<file path="config.mk">
export PLATFORM = asap7
export DESIGN_NAME = branch_operand_hazard_unit
export DESIGN_NICKNAME = d
export VERILOG_FILES = /design/src/rtl/branch_operand_hazard_unit.sv
export SDC_FILE = /design/constraint.sdc
export NUM_CORES = 1
export LEC_CHECK = 0
export ABC_CLOCK_PERIOD_IN_PS = 678
export BUFFER_PORTS_ARGS = -buffer_cell BUFx2_ASAP7_75t_R
export CAP_MARGIN = 20
export CORE_MARGIN = 1.2
export CORE_UTILIZATION = 29
export CORNER = WC
export CTS_CLUSTER_DIAMETER = 40
export DETAILED_ROUTE_END_ITERATION = 7
export GPL_TIMING_DRIVEN = 1
export SYNTH_ARGS = -nofsm -noshare
export SYNTH_HDL_FRONTEND = slang
export SYNTH_SLANG_ARGS = --single-unit
</file>
<file path="constraint.sdc">
# times in ps, capacitances in fF
create_clock -name clk -period 678 [get_ports clk]
set_input_delay 33.9 -clock clk [delete_from_list [all_inputs] [get_ports clk]]
set_output_delay 33.9 -clock clk [all_outputs]
set_load 2 [all_outputs]
</file>
<file path="src/rtl/branch_operand_hazard_unit.sv">
// branch_operand_hazard_unit
//   Producer-side hazard control for the ID-stage equality comparator used for
//   early branch resolution. A two-slot shadow pipeline (EX, MEM) tracks
//   in-flight register writers. For each comparator operand the unit chooses
//   one of three sources: the register file, the MEM-stage ALU result
//   (fwd_a / fwd_b), or a stall of ID. It also flags ordinary load-use hazards
//   for non-branch instructions.
//
// Ports
//   clk, reset                  clock, synchronous active-high reset
//   id_valid                    ID holds a real instruction
//   id_is_branch                ID instruction is beq/bne
//   id_uses_rs / id_uses_rt     ID instruction reads rs / rt
//   id_rs / id_rt               source register specifiers
//   id_writes_reg, id_dest      ID instruction writes id_dest
//   id_is_load                  ID instruction is lw
//   stall                       hold PC and IF/ID, bubble into EX
//   fwd_a / fwd_b               comparator operand takes MEM ALU result
//   stall_count                 saturating count of stall cycles since reset
module branch_operand_hazard_unit #(
  parameter int REGW = 5,
  parameter int CNTW = 16
) (
  input  logic            clk,
  input  logic            reset,
  input  logic            id_valid,
  input  logic            id_is_branch,
  input  logic            id_uses_rs,
  input  logic            id_uses_rt,
  input  logic [REGW-1:0] id_rs,
  input  logic [REGW-1:0] id_rt,
  input  logic            id_writes_reg,
  input  logic [REGW-1:0] id_dest,
  input  logic            id_is_load,
  output logic            stall,
  output logic            fwd_a,
  output logic            fwd_b,
  output logic [CNTW-1:0] stall_count
);

  // Shadow slots; WB is not tracked because the register file is write-first.
  logic            ex_v, ex_ld, mem_v, mem_ld;
  logic [REGW-1:0] ex_dest, mem_dest;

  logic ex_a, ex_b, mem_a, mem_b;
  logic ex_any, mem_ld_any;

  always_comb begin
    // $0 never hazards and an unused operand never matches.
    ex_a  = ex_v  && (ex_dest  == id_rs) && (id_rs != '0) && id_uses_rs;
    ex_b  = ex_v  && (ex_dest  == id_rt) && (id_rt != '0) && id_uses_rt;
    mem_a = mem_v && (mem_dest == id_rs) && (id_rs != '0) && id_uses_rs;
    mem_b = mem_v && (mem_dest == id_rt) && (id_rt != '0) && id_uses_rt;

    ex_any     = ex_a | ex_b;
    mem_ld_any = mem_ld & (mem_a | mem_b);

    // A branch stalls on any EX match: an ALU writer needs one cycle to reach
    // MEM, a load needs one more (EX match, then MEM-load match). Non-branch
    // instructions forward from the later stages and only stall on load-use.
    stall = id_valid & (( id_is_branch & (ex_any | mem_ld_any)) |
                        (~id_is_branch & ex_ld & ex_any));

    // An EX match always stalls, so suppressing forwarding under stall also
    // gives the younger writer priority over MEM.
    fwd_a = id_valid & id_is_branch & ~stall & mem_a & ~mem_ld;
    fwd_b = id_valid & id_is_branch & ~stall & mem_b & ~mem_ld;
  end

  always_ff @(posedge clk) begin
    if (reset) begin
      ex_v        <= 1'b0;
      ex_dest     <= '0;
      ex_ld       <= 1'b0;
      mem_v       <= 1'b0;
      mem_dest    <= '0;
      mem_ld      <= 1'b0;
      stall_count <= '0;
    end else begin
      mem_v    <= ex_v;
      mem_dest <= ex_dest;
      mem_ld   <= ex_ld;
      if (stall) begin
        ex_v    <= 1'b0;
        ex_dest <= '0;
        ex_ld   <= 1'b0;
      end else begin
        ex_v    <= id_valid & id_writes_reg & (id_dest != '0);
        ex_dest <= id_dest;
        ex_ld   <= id_is_load;
      end
      if (stall && (stall_count != {CNTW{1'b1}}))
        stall_count <= stall_count + 1'b1;
    end
  end

endmodule

</file>
### Word-level counts from Yosys, hierarchy flattened

Index checks and enable logic that the tools add are counted.

* flip-flop bits (word level): 30
* bits in latches: 0
* RAM bits: 0
* memory bits (read-only): 0
* output and inout port bits: 19
* memories: 0

* add/sub/neg operators: 1
* $mul: 0
* div/mod/pow operators: 0
* $lt $le $gt $ge: 0
* eq/ne operators: 5
* shift operators: 0
* multiplexer cells: 0
* bitwise gates (word level): 20
* reduce and logical (&&, ||, !) cells: 17

Operators with widths (number)
* == test 5 bit: 4
* adder 16 x 1 -> 16 bit, second input constant: 1
* inequality test 16 bit, second input constant: 1
* nonzero test 5 bit: 3
* bitwise AND 1 bit: 13
* logical AND 1 bit: 13
* OR 1 bit: 4
* NOT 1 bit: 3
* OR reduction 2 bit: 1

### Depth between registers and ports, before layout

Gate-level depths: netlist of the first run.

* depth in word-level cells: 14
* mapped depth: 9
* mapped depth without buffers: 8

### Least setup slack after synthesis of the first run

No wires, ideal clock.

* path type: register -> register
* start point: register stall_count[3]
* end point: register stall_count[1]
* arrival: 519.2 ps
* required time: 648.4 ps
* slack: 129.2 ps
* cell stages (with the launch flop): 9
* period minus slack after synthesis: 548.8 ps
* path through: DFFHQNx1 OR5x1 OR5x1 OR3x1 OR4x1 OA21x2 BUFx3 NAND2x1 AND3x1

* longest elaborated chain between the ends: 2

RTL lines
* from (decl): RTL line 38 `output logic [CNTW-1:0] stall_count`
* from (signal assigned): RTL line 93 `stall_count <= stall_count + 1'b1;`
* inequality test 16 bit: RTL line 92 `if (stall && (stall_count != {CNTW{1'b1}}))`
* logical AND 1 bit: RTL line 92

No other way between the ends.
A chain may end at the register's enable or synchronous reset.

### Final worst setup path of the first run

* start point: register stall_count[3]
* end point: register stall_count[8]

* longest elaborated chain between the ends: 2
* elaborated cells on any way between the ends: 3

RTL lines
* parallel branches: the longest is 2 deep, another holds adder 16 x 1 -> 16 bit

Parallel ways; which one is timed is not known.

==> summary.txt, run 1 <==
RSZ-0062 raised after global routing = false
Setup crit end kind = flop
Net Sw Frac = 0.2329
Syn-to-layout area delta = 23.73%
register share of total power = 0.543
DIE WIDTH = 11.39 um
Initial DRC Count = 13
power per cell area = 2705 mW/mm^2
# DRC = 0
Synth Warn # = 1
commonest non-fill, non-tap cell in the layout = BUFx2
FP Rows = 32
WL/cell = 1.595 um
number of routed nets with antenna violations = 0
uppermost routed layer = M5
synthesized cell area = 23.42 sq um
Leak Pwr = 340.8 nW
M4 wire length = 56 um
vias post-DR = 1742
Clock Latency Late Sink = 74 ps
worst slew pin tran = 181.2 ps
first-pass GRT wire length = 731 um
Fin. Hold Viols = 0
commonest non-fill, non-tap cells in the layout = BUFx2, DFFHQNx1, INVx1, XOR2x2, NOR2x1
wire length on M2 = 184 um
CTS tree = done
endpoints failing setup = 0
Num Clock Sinks = 30
post-CTS setup buffer count = 0
GRT Util Overall = 0.04532
Tcrit/Tclk final = 0.8461
Seq/Total Area, Yosys = 0.3736
Core Region = 76.98 sq um
CTS root buf = BUFx2
Hold Startpoint = id_dest[3]
status = completed
largest net degree at the start of global routing = 18
DR pass1 iterations = 2
Multi-input gate area = 12.87 sq um
internal power = 0.00005978 W
hold path endpoint = ex_dest[3]$_SDFF_PP0_
Clock Power Share = 0.332
Max clock buf depth = 2
Power Total = 0.00007837 W
Synth cell types = 24
R2R setup slack = 104 ps
Worst EP required = 731 ps
Worst Hold Class = primary input to flop
Vias per Instance = 5.925
final WL = 469 um
Fmax = 1743 MHz
startpoint types = flop
Register Area = 8.748 sq um
Max FO, Critical Path = 14
Die Ht = 11.39 um
wire length on M3 = 212 um
die area = 129.6 sq um
RD Place Congestion = 0.4777
relative slew slack = 0.4336
synthesized instance count = 181
Net Switching = 0.00001825 W
IO buf count = 41
worst vdd ir = 0.0008156 V
gr ovfl total = 0
max capacitance violation total = 0
Resized Gates After CTS = 0
Post-Syn Nets = 204
Comb power frac = 0.125
fin crit period = 573.6 ps
max-slew violations = 0
clock skew = 6.335 ps
Yosys reg bits = 30
H-tree Lvls = 2
Reg2Reg Depth = 7
clk slew on worst S/H paths = 45 ps
n_diodes = 0
Avg Inst Size Synth = 0.1294 sq um
Post-DP HPWL = 367.5 um
Util after Layout = 0.3763
initial core utilization = 0.3042
WS Path Type = flop to flop
proportion of layout cells with a drive suffix above 1 = 0.4261
fill count = 397
setup TNS = 0 ps
Reg-to-Reg Start = stall_count[3]$_SDFFE_PP0P_
Worst EP arrival = 627 ps
final net count = 252
worst hold stages = 3
vias in the first global route = 1665
CTS Buf Count = 5
reg-to-reg endpoint = stall_count[8]$_SDFFE_PP0P_
# IOs = 42
## registers in the layout, summed over array words and instances (netlist names)
register / count
ex_v: 1
mem_ld: 1
stall_count: 16
mem_v: 1
ex_ld: 1
ex_dest: 5
mem_dest: 5
## final cells by class
type	instances	share of cell area
multi-input cells	117	0.4444
inverters	24	0.03624
flip-flops and latches	30	0.3020
repair buffers	51	0.1283
well taps	64	0.06442
clock buffers	8	0.02466
## timing repair
item,4_1_cts,5_1_grt
hold buffers,8,1
endpoints found under the setup margin,0,0
hold endpoints to repair,7,1
## synth_stat cells (all sizes together)
library cell / instances / area share
AND2: 1 / 0.0037
AND3: 10 / 0.037
AND4: 7 / 0.031
AND5: 4 / 0.020
AO21: 8 / 0.030
AOI21: 3 / 0.015
AOI211: 1 / 0.0075
AOI22: 1 / 0.0062
AOI221: 1 / 0.0087
BUF: 10 / 0.032
DFFHQN: 30 / 0.37
INV: 24 / 0.045
NAND2: 6 / 0.022
NOR2: 14 / 0.052
NOR3: 1 / 0.0068
OA21: 8 / 0.035
OA211: 5 / 0.025
OAI21: 3 / 0.015
OR2: 5 / 0.019
OR3: 10 / 0.037
OR4: 5 / 0.022
OR5: 4 / 0.020
XOR2: 20 / 0.14
## critical path: stages (launching register included)
cell      delay [ps]
DFFHQNx1         103
OR5x1             96
OR5x1             89
OR3x1             63
OR4x1             62
OA21x2            55
NAND2x1           36
OA211x2           45
## worst max path at each step
| stage | from | end | slack (ps) | cells after the start |
|---|---|---|---|---|
| after floorplan | stall_count[3]$_SDFFE_PP0P_ | stall_count[1]$_SDFFE_PP0P_ | 129 | 8 |
| after global placement | stall_count[3]$_SDFFE_PP0P_ | stall_count[8]$_SDFFE_PP0P_ | 123 | 7 |
| after detailed placement | stall_count[3]$_SDFFE_PP0P_ | stall_count[8]$_SDFFE_PP0P_ | 114 | 7 |
| after CTS | stall_count[3]$_SDFFE_PP0P_ | stall_count[8]$_SDFFE_PP0P_ | 106 | 7 |
| after global routing | stall_count[3]$_SDFFE_PP0P_ | stall_count[8]$_SDFFE_PP0P_ | 88 | 7 |
| final | stall_count[3]$_SDFFE_PP0P_ | stall_count[8]$_SDFFE_PP0P_ | 104 | 7 |
## routing by layer
metal  global-route usage  up-vias
M7                      0        -
M4                0.02127       21
M6                      0        0
M5                0.01677        0
M3                0.08699      109
M2                0.09649      900
M1                      -      712
## power by group through the flow
stage	sequential (W)	clock [W]	combinational, W
after global routing	0.0000426	0.0000277	0.0000103
final	0.0000425	0.0000260	0.00000981
after floorplan	0.0000442	0	0.00000640
after CTS	0.0000425	0.0000263	0.00000981
after detailed placement	0.0000442	0	0.00000919
after global placement	0.0000442	0	0.00000917
## kinds of logic (layout without fill, tap and decap cells)
logic type | Yosys count | count (layout) | synth area share
AOI/OAI and AO/OA | 30 | 30 | 0.1420
and+or+nand+nor | 67 | 67 | 0.2709
DFF | 30 | 30 | 0.3736
xor gates and xnor gates | 20 | 20 | 0.1370
buffers and inverters | 34 | 83 | 0.07659
## per-stage QoR
step | hold WS [ps] | setup WS (ps) | instance area, sq um | instances
finish | 4.981 | 104.4 | 28.97 | 294
global route | 0.06636 | 87.51 | 28.97 | 294
CTS | 3.855 | 106.2 | 28.90 | 293
detailed placement | 65.55 | 113.9 | 27.60 | 277
global placement | 65.23 | 123.0 | 27.60 | 277
floorplan | 36.76 | 129.2 | 23.42 | 181
(Power assumes the default switching activity.)
==> run 2: changes to the inputs <==
- ABC_CLOCK_PERIOD_IN_PS: 678 -> 495
- clock period: 678 -> 495 ps (I/O delays scaled with it)
==> run 2 against run 1 <==
The flow now finishes with violations (negative setup slack). Wire length is 4.7% higher. First-iteration DRC count is 69% higher. Worst setup slack lost 100 ps. Die area stayed put. Design area increased by 10%. Register-to-register slack got worse by 100 ps. Combinational power rose by 45%. Fmax is 16% higher. Sequential share of layout area down 2.7 points. Clock skew increased by 1.1 ps. Critical path type unchanged. Critical endpoint is now stall_count[2]$_SDFFE_PP0P_.
==> summary.txt, run 2 (same netlist as run 1, synthesis figures left out) <==
status = finished, violations left
violated checks = negative setup slack
DIE WIDTH = 11.39 um (unchanged)
R2R setup slack = -0.2 ps (-105 ps)
Initial DRC Count = 22 (+9)
Core Region = 76.98 sq um (unchanged)
RSZ-0062 raised after global routing = true
Max FO, Critical Path = 7 (-7)
Fmax = 2019 MHz (+16%)
Reg-to-Reg Start = stall_count[3]$_SDFFE_PP0P_
RD Place Congestion = 0.5106 (+6.9%)
Leak Pwr = 408.4 nW (+20%)
setup TNS = -0.2167 ps (-0.2167 ps)
H-tree Lvls = 2 (unchanged)
CTS root buf = BUFx2
fill count = 421 (+6.0%)
grt M3 use = 0.09673 (+0.009747)
slowest stage delay, CP = 87 ps (-16 ps)
clk slew on worst S/H paths = 45 ps (about the same)
DR pass1 iterations = 2 (unchanged)
GRT Util Overall = 0.04838 (+0.003055)
Worst EP arrival = 567 ps (-60 ps)
most frequent CP cell = OR5x1
CTS tree = done
CP Launch Point = stall_count[3]$_SDFFE_PP0P_
Setup crit end kind = flop
CTS Buf Count = 5 (unchanged)
WS Path Type = flop to flop
Util after Layout = 0.4138 (+0.03750)
initial core utilization = 0.3042 (unchanged)
busiest grt layer = M3
fin crit period = 495.2 ps (-78.43 ps)
gr ovfl total = 0 (unchanged)
final net count = 283 (+12%)
max-slew violations = 0 (unchanged)
commonest non-fill, non-tap cells in the layout = BUFx2, DFFHQNx1, INVx1, XOR2x2, NOR2x1
CP Capture Point = stall_count[2]$_SDFFE_PP0P_
n_diodes = 0 (unchanged)
startpoint types = flop
Tcrit/Tclk final = 1.000 (+0.1544)
proportion of layout cells with a drive suffix above 1 = 0.5057 (+0.07966)
Power Total = 0.0001106 W (+41%)
Clock Latency Late Sink = 75 ps (about the same)
Num Clock Sinks = 30 (unchanged)
WL/cell = 1.511 um (-5.3%)
Max clock buf depth = 2 (unchanged)
worst slew pin tran = 177.4 ps (-3.792 ps)
Biggest register = stall_count
final WL = 491 um (+4.7%)
Fin. Hold Viols = 0 (unchanged)
vias in the first global route = 1842 (+11%)
Syn-to-layout area delta = 36.06%
power per cell area = 3471 mW/mm^2 (+28%)
Worst EP required = 566 ps (-165 ps)
vias post-DR = 1838 (+5.5%)
max capacitance violation total = 0 (unchanged)
endpoints failing setup = 1 (+1)
final setup margin = -0.2167 ps (-104.6 ps)
relative slew slack = 0.4455 (+0.01185)
largest net degree at the start of global routing = 18 (unchanged)
number of routed nets with antenna violations = 0 (unchanged)
# DRC = 0 (unchanged)
Die Ht = 11.39 um (unchanged)
IO buf count = 41 (unchanged)
Reg2Reg Depth = 7 (unchanged)
M4 Track Usage GR = 0.02603 (+0.004762)
M2 GRT Util = 0.09495 (-0.001536)
top flop regs = stall_count (16), ex_dest (5), mem_dest (5)
die area = 129.6 sq um (unchanged)
slowest CP cell = DFFHQNx1
Post-DP HPWL = 388 um (+5.6%)
Worst Hold Class = primary input to flop
reg-to-reg endpoint = stall_count[2]$_SDFFE_PP0P_
Vias per Instance = 5.655 (-4.6%)
commonest non-fill, non-tap cell in the layout = BUFx2
# IOs = 42 (unchanged)
first-pass GRT wire length = 775 um (+6.0%)
clock skew = 7.396 ps (+1.061 ps)
max FFs per register = 16 (unchanged)
worst vdd ir = 0.0009132 V (+12%)
FP Rows = 32 (unchanged)
worst-path cell chain = OR5x1 > OR5x1 > OR3x1 > OR4x1 > OA21x2 > AO21x1 > OA211x2
run 2: changes by cell type in the layout (fill, tap and decap cells not counted), sizes merged:
cell,delta
OA21,+1
BUF,+30
run 2: worst min path at each step:
stage | cells after the start | start | end | slack, ps
floorplan | 1 | id_dest[0] | ex_dest[0]$_SDFF_PP0_ | 28
global placement | 2 | id_dest[0] | ex_dest[0]$_SDFF_PP0_ | 56
detailed placement | 2 | id_dest[0] | ex_dest[0]$_SDFF_PP0_ | 56
CTS | 3 | id_valid | ex_v$_SDFF_PP0_ | 2
global route | 2 | reset | stall_count[3]$_SDFFE_PP0P_ | 3
finish | 2 | reset | stall_count[3]$_SDFFE_PP0P_ | 4
run 2: worst max-delay path: cells and delay by family, from the launching register on:
kind | cells | cell delay [ps]
AO/OA/AOI/OAI | 3 | 140
AND/OR/NAND/NOR | 4 | 264
flip-flops | 1 | 87
run 2: through the flow:
step | setup WS [ps] | std cells | instance area, sq um | hold WS (ps)
2_1_floorplan | -36.56 | 181 | 23.69 | 27.61
3_3_place_gp | 2.506 | 292 | 28.90 | 55.94
3_5_place_dp | -7.511 | 292 | 28.90 | 56.01
4_1_cts | -7.573 | 320 | 31.24 | 2.467
5_1_grt | -12.74 | 325 | 31.86 | 3.356
6_report | -0.2167 | 325 | 31.86 | 4.289
run 2: what timing repair did:
item | 4_1_cts | 5_1_grt
cloned | 1 | 0
pin swaps | 5 | 13
hold buffers | 14 | 1
endpoints found under the setup margin | 5 | 13
hold endpoints to repair | 7 | 1
setup buffers | 5 | 5
resized for setup | 3 | 6
run 2: area by class of cell:
cell class | count | area [sq um] | share of cell area
timing repair buffer | 81 | 6.211 | 0.1950
tap | 64 | 1.866 | 0.05858
sequential | 30 | 8.748 | 0.2746
clock buffer | 8 | 0.7582 | 0.02380
multi-input combinational | 118 | 13.21 | 0.4146
inverter | 24 | 1.064 | 0.03341
run 2: where the power goes:
group / total [W] / internal, W / switching, W
clock network: 0.0000382 / 0.0000190 / 0.0000192
registers: 0.0000582 / 0.0000570 / 0.00000107
logic: 0.0000142 / 0.00000885 / 0.00000500
run 2: layer usage:
| metal | share of wire | up-vias | wire, um |
|---|---|---|---|
| M5 | 0.041 | 0 | 20 |
| M1 | - | 776 | - |
| M4 | 0.10 | 23 | 49 |
| M6 | 0 | 0 | 0 |
| M2 | 0.38 | 954 | 188 |
| M3 | 0.47 | 85 | 232 |
| M7 | 0 | - | 0 |
==> run 3: changes to the inputs <==
--- a/config.mk
+++ b/config.mk
@@ -13,2 +13,3 @@
 export CORNER = WC
+export CTS_BUF_LIST = BUFx8_ASAP7_75t_R
 export CTS_CLUSTER_DIAMETER = 40
==> constraint.sdc (replaced) <==
# times in ps, capacitances in fF
create_clock -name clk -period 495 [get_ports clk]
set_input_delay 99 -clock clk [delete_from_list [all_inputs] [get_ports clk]]
set_output_delay 99 -clock clk [all_outputs]
set_load 2 [all_outputs]
==> run 3 against run 2 <==
Register-to-register slack got worse by 12 ps. The flow still finishes with violations (negative setup slack). Clock power increased by 38%. Final cell count decreased by 5.2%. Global-route usage is 0.084 points lower. Highest routed layer unchanged. Die area stayed put. Fmax decreased by 5.7%. Design area down 2.6%. Critical path type is now flop to output pin. Critical path depth did not move.
==> summary.txt, run 3 (same netlist as run 1, synthesis figures left out) <==
setup TNS = -92.64 ps (-92.42 ps)
WS Path Type = flop to output pin
CTS root buf = BUFx8
gr ovfl total = 0 (unchanged)
Setup crit end kind = output pin
max FFs per register = 16 (unchanged)
CTS Buf Count = 5 (unchanged)
vias post-DR = 1794 (-2.4%)
RD Place Congestion = 0.5044 (-1.2%)
Tcrit/Tclk final = 1.061 (+0.06090)
Worst Hold Class = primary input to flop
R2R setup slack = -12 ps (-12 ps)
endpoints failing setup = 8 (+7)
Initial DRC Count = 16 (-27%)
Worst EP arrival = 426 ps (-140 ps)
Die Ht = 11.39 um (unchanged)
clk slew on worst S/H paths = 20 ps (-25 ps)
vias in the first global route = 1753 (-4.8%)
# DRC = 0 (unchanged)
clock skew = 2.856 ps (-4.540 ps)
power per cell area = 4013 mW/mm^2 (+16%)
final WL = 484 um (-1.4%)
Post-DP HPWL = 389.9 um (+0.49%)
worst slew pin tran = 180.8 ps (+3.328 ps)
FP Rows = 32 (unchanged)
CTS Hold Bufs = 0 (-14)
Power Total = 0.0001245 W (+13%)
max-slew violations = 0 (unchanged)
violated checks = negative setup slack
max capacitance violation total = 0 (unchanged)
relative slew slack = 0.4351 (-0.01040)
worst vdd ir = 0.001110 V (+22%)
worst hold stages = 2 (unchanged)
Max FO, Critical Path = 2 (-5)
Multi-input gate area = 13.11 sq um (-0.77%)
WL/cell = 1.571 um (+4.0%)
IO buf count = 41 (unchanged)
first-pass GRT wire length = 775 um (unchanged)
DIE WIDTH = 11.39 um (unchanged)
Design Area, Final = 31.03 sq um (-2.6%)
Syn-to-layout area delta = 32.51%
status = finished, violations left
Reg2Reg Depth = 8 (+1)
proportion of layout cells with a drive suffix above 1 = 0.4672 (-0.03853)
H-tree Lvls = 2 (unchanged)
Core Region = 76.98 sq um (unchanged)
Fin. Hold Viols = 0 (unchanged)
reg-to-reg endpoint = stall_count[1]$_SDFFE_PP0P_
commonest non-fill, non-tap cell in the layout = BUFx2
Worst EP required = 396 ps (-170 ps)
RSZ-0062 raised after global routing = true
initial core utilization = 0.3042 (unchanged)
final net count = 266 (-6.0%)
Clock Latency Late Sink = 66 ps (-10 ps)
Register Area = 8.748 sq um (unchanged)
n_diodes = 0 (unchanged)
fill count = 409 (-2.9%)
Num Clock Sinks = 30 (unchanged)
Vias per Instance = 5.825 (+3.0%)
DR pass1 iterations = 2 (unchanged)
largest net degree at the start of global routing = 18 (unchanged)
GRT Util Overall = 0.04753 (-0.0008439)
die area = 129.6 sq um (unchanged)
Fmax = 1903 MHz (-5.7%)
number of routed nets with antenna violations = 0 (unchanged)
Biggest register = stall_count
fin crit period = 525.4 ps (+30.15 ps)
Reg-to-Reg Start = stall_count[3]$_SDFFE_PP0P_
Util after Layout = 0.4030 (-0.01080)
Post-DP Area = 29.45 sq um (+1.9%)
top flop regs = stall_count (16), ex_dest (5), mem_dest (5)
CTS tree = done
commonest non-fill, non-tap cells in the layout = BUFx2, DFFHQNx1, INVx1, XOR2x2, NOR2x1
startpoint types = flop
# IOs = 42 (unchanged)
hold path endpoint = ex_ld$_SDFF_PP0_
Leak Pwr = 403.3 nW (-1.2%)
Hold Startpoint = id_is_load
Max clock buf depth = 2 (unchanged)
final setup margin = -30.36 ps (-30.15 ps)
pre-CTS setup slack = -38.12 ps (-30.61 ps)
[run 3: area by class of cell]
cell class                 count  area share
tap                           64     0.06015
clock inverter                 2    0.003289
clock buffer                   6     0.03383
multi-input combinational    117      0.4225
sequential                    30      0.2820
inverter                      24     0.03430
timing repair buffer          65      0.1640
[run 3: report_power, final]
group / switching [W] / internal (W)
clock: 0.0000201 / 0.0000328
combinational: 0.00000478 / 0.00000776
sequential: 0.00000113 / 0.0000576
total: 0.0000260 / 0.0000981
[run 3: metrics by stage]
step           hold WS, ps  cells
2_1_floorplan        76.84    181
3_3_place_gp         80.54    297
3_5_place_dp         79.34    297
4_1_cts              58.92    308
5_1_grt              57.49    308
6_report             59.28    308
[run 3: critical path, cell delays in order, from the launching register on]
cell      delay, ps
DFFHQNx1         88
XOR2x2           57
AND4x1           48
AND4x1           48
OA211x2          48
NOR2x1           26
INVx2            19
BUFx6f           26
[run 3: layer usage]
| layer | part of all wire | global-route usage | routed length, um | vias to the layer above |
|---|---|---|---|---|
| M7 | 0 | 0 | 0 | - |
| M6 | 0 | 0 | 0 | 0 |
| M5 | 0.052 | 0.01808 | 25 | 0 |
| M4 | 0.097 | 0.02476 | 47 | 24 |
| M3 | 0.46 | 0.09259 | 224 | 90 |
| M2 | 0.39 | 0.09687 | 188 | 940 |
| M1 | - | - | - | 740 |
[run 3: worst max path at each step]
stage	from	endpoint	slack (ps)	cells after the start
5_1_grt	mem_dest[0]$_SDFF_PP0_	stall	-40	7
2_1_floorplan	stall_count[3]$_SDFFE_PP0P_	stall_count[6]$_SDFFE_PP0P_	-37	8
6_report	mem_dest[3]$_SDFF_PP0_	stall	-30	7
3_3_place_gp	id_rs[3]	stall_count[1]$_SDFFE_PP0P_	-34	9
4_1_cts	mem_dest[2]$_SDFF_PP0_	stall	-30	7
3_5_place_dp	id_rs[3]	stall_count[1]$_SDFFE_PP0P_	-38	9
[run 3: what timing repair did]
action                                  4_1_cts  5_1_grt
endpoints found under the setup margin        8       15
setup buffers                                 3        0
gates resized for setup                       5        3
pin swaps                                    10        1
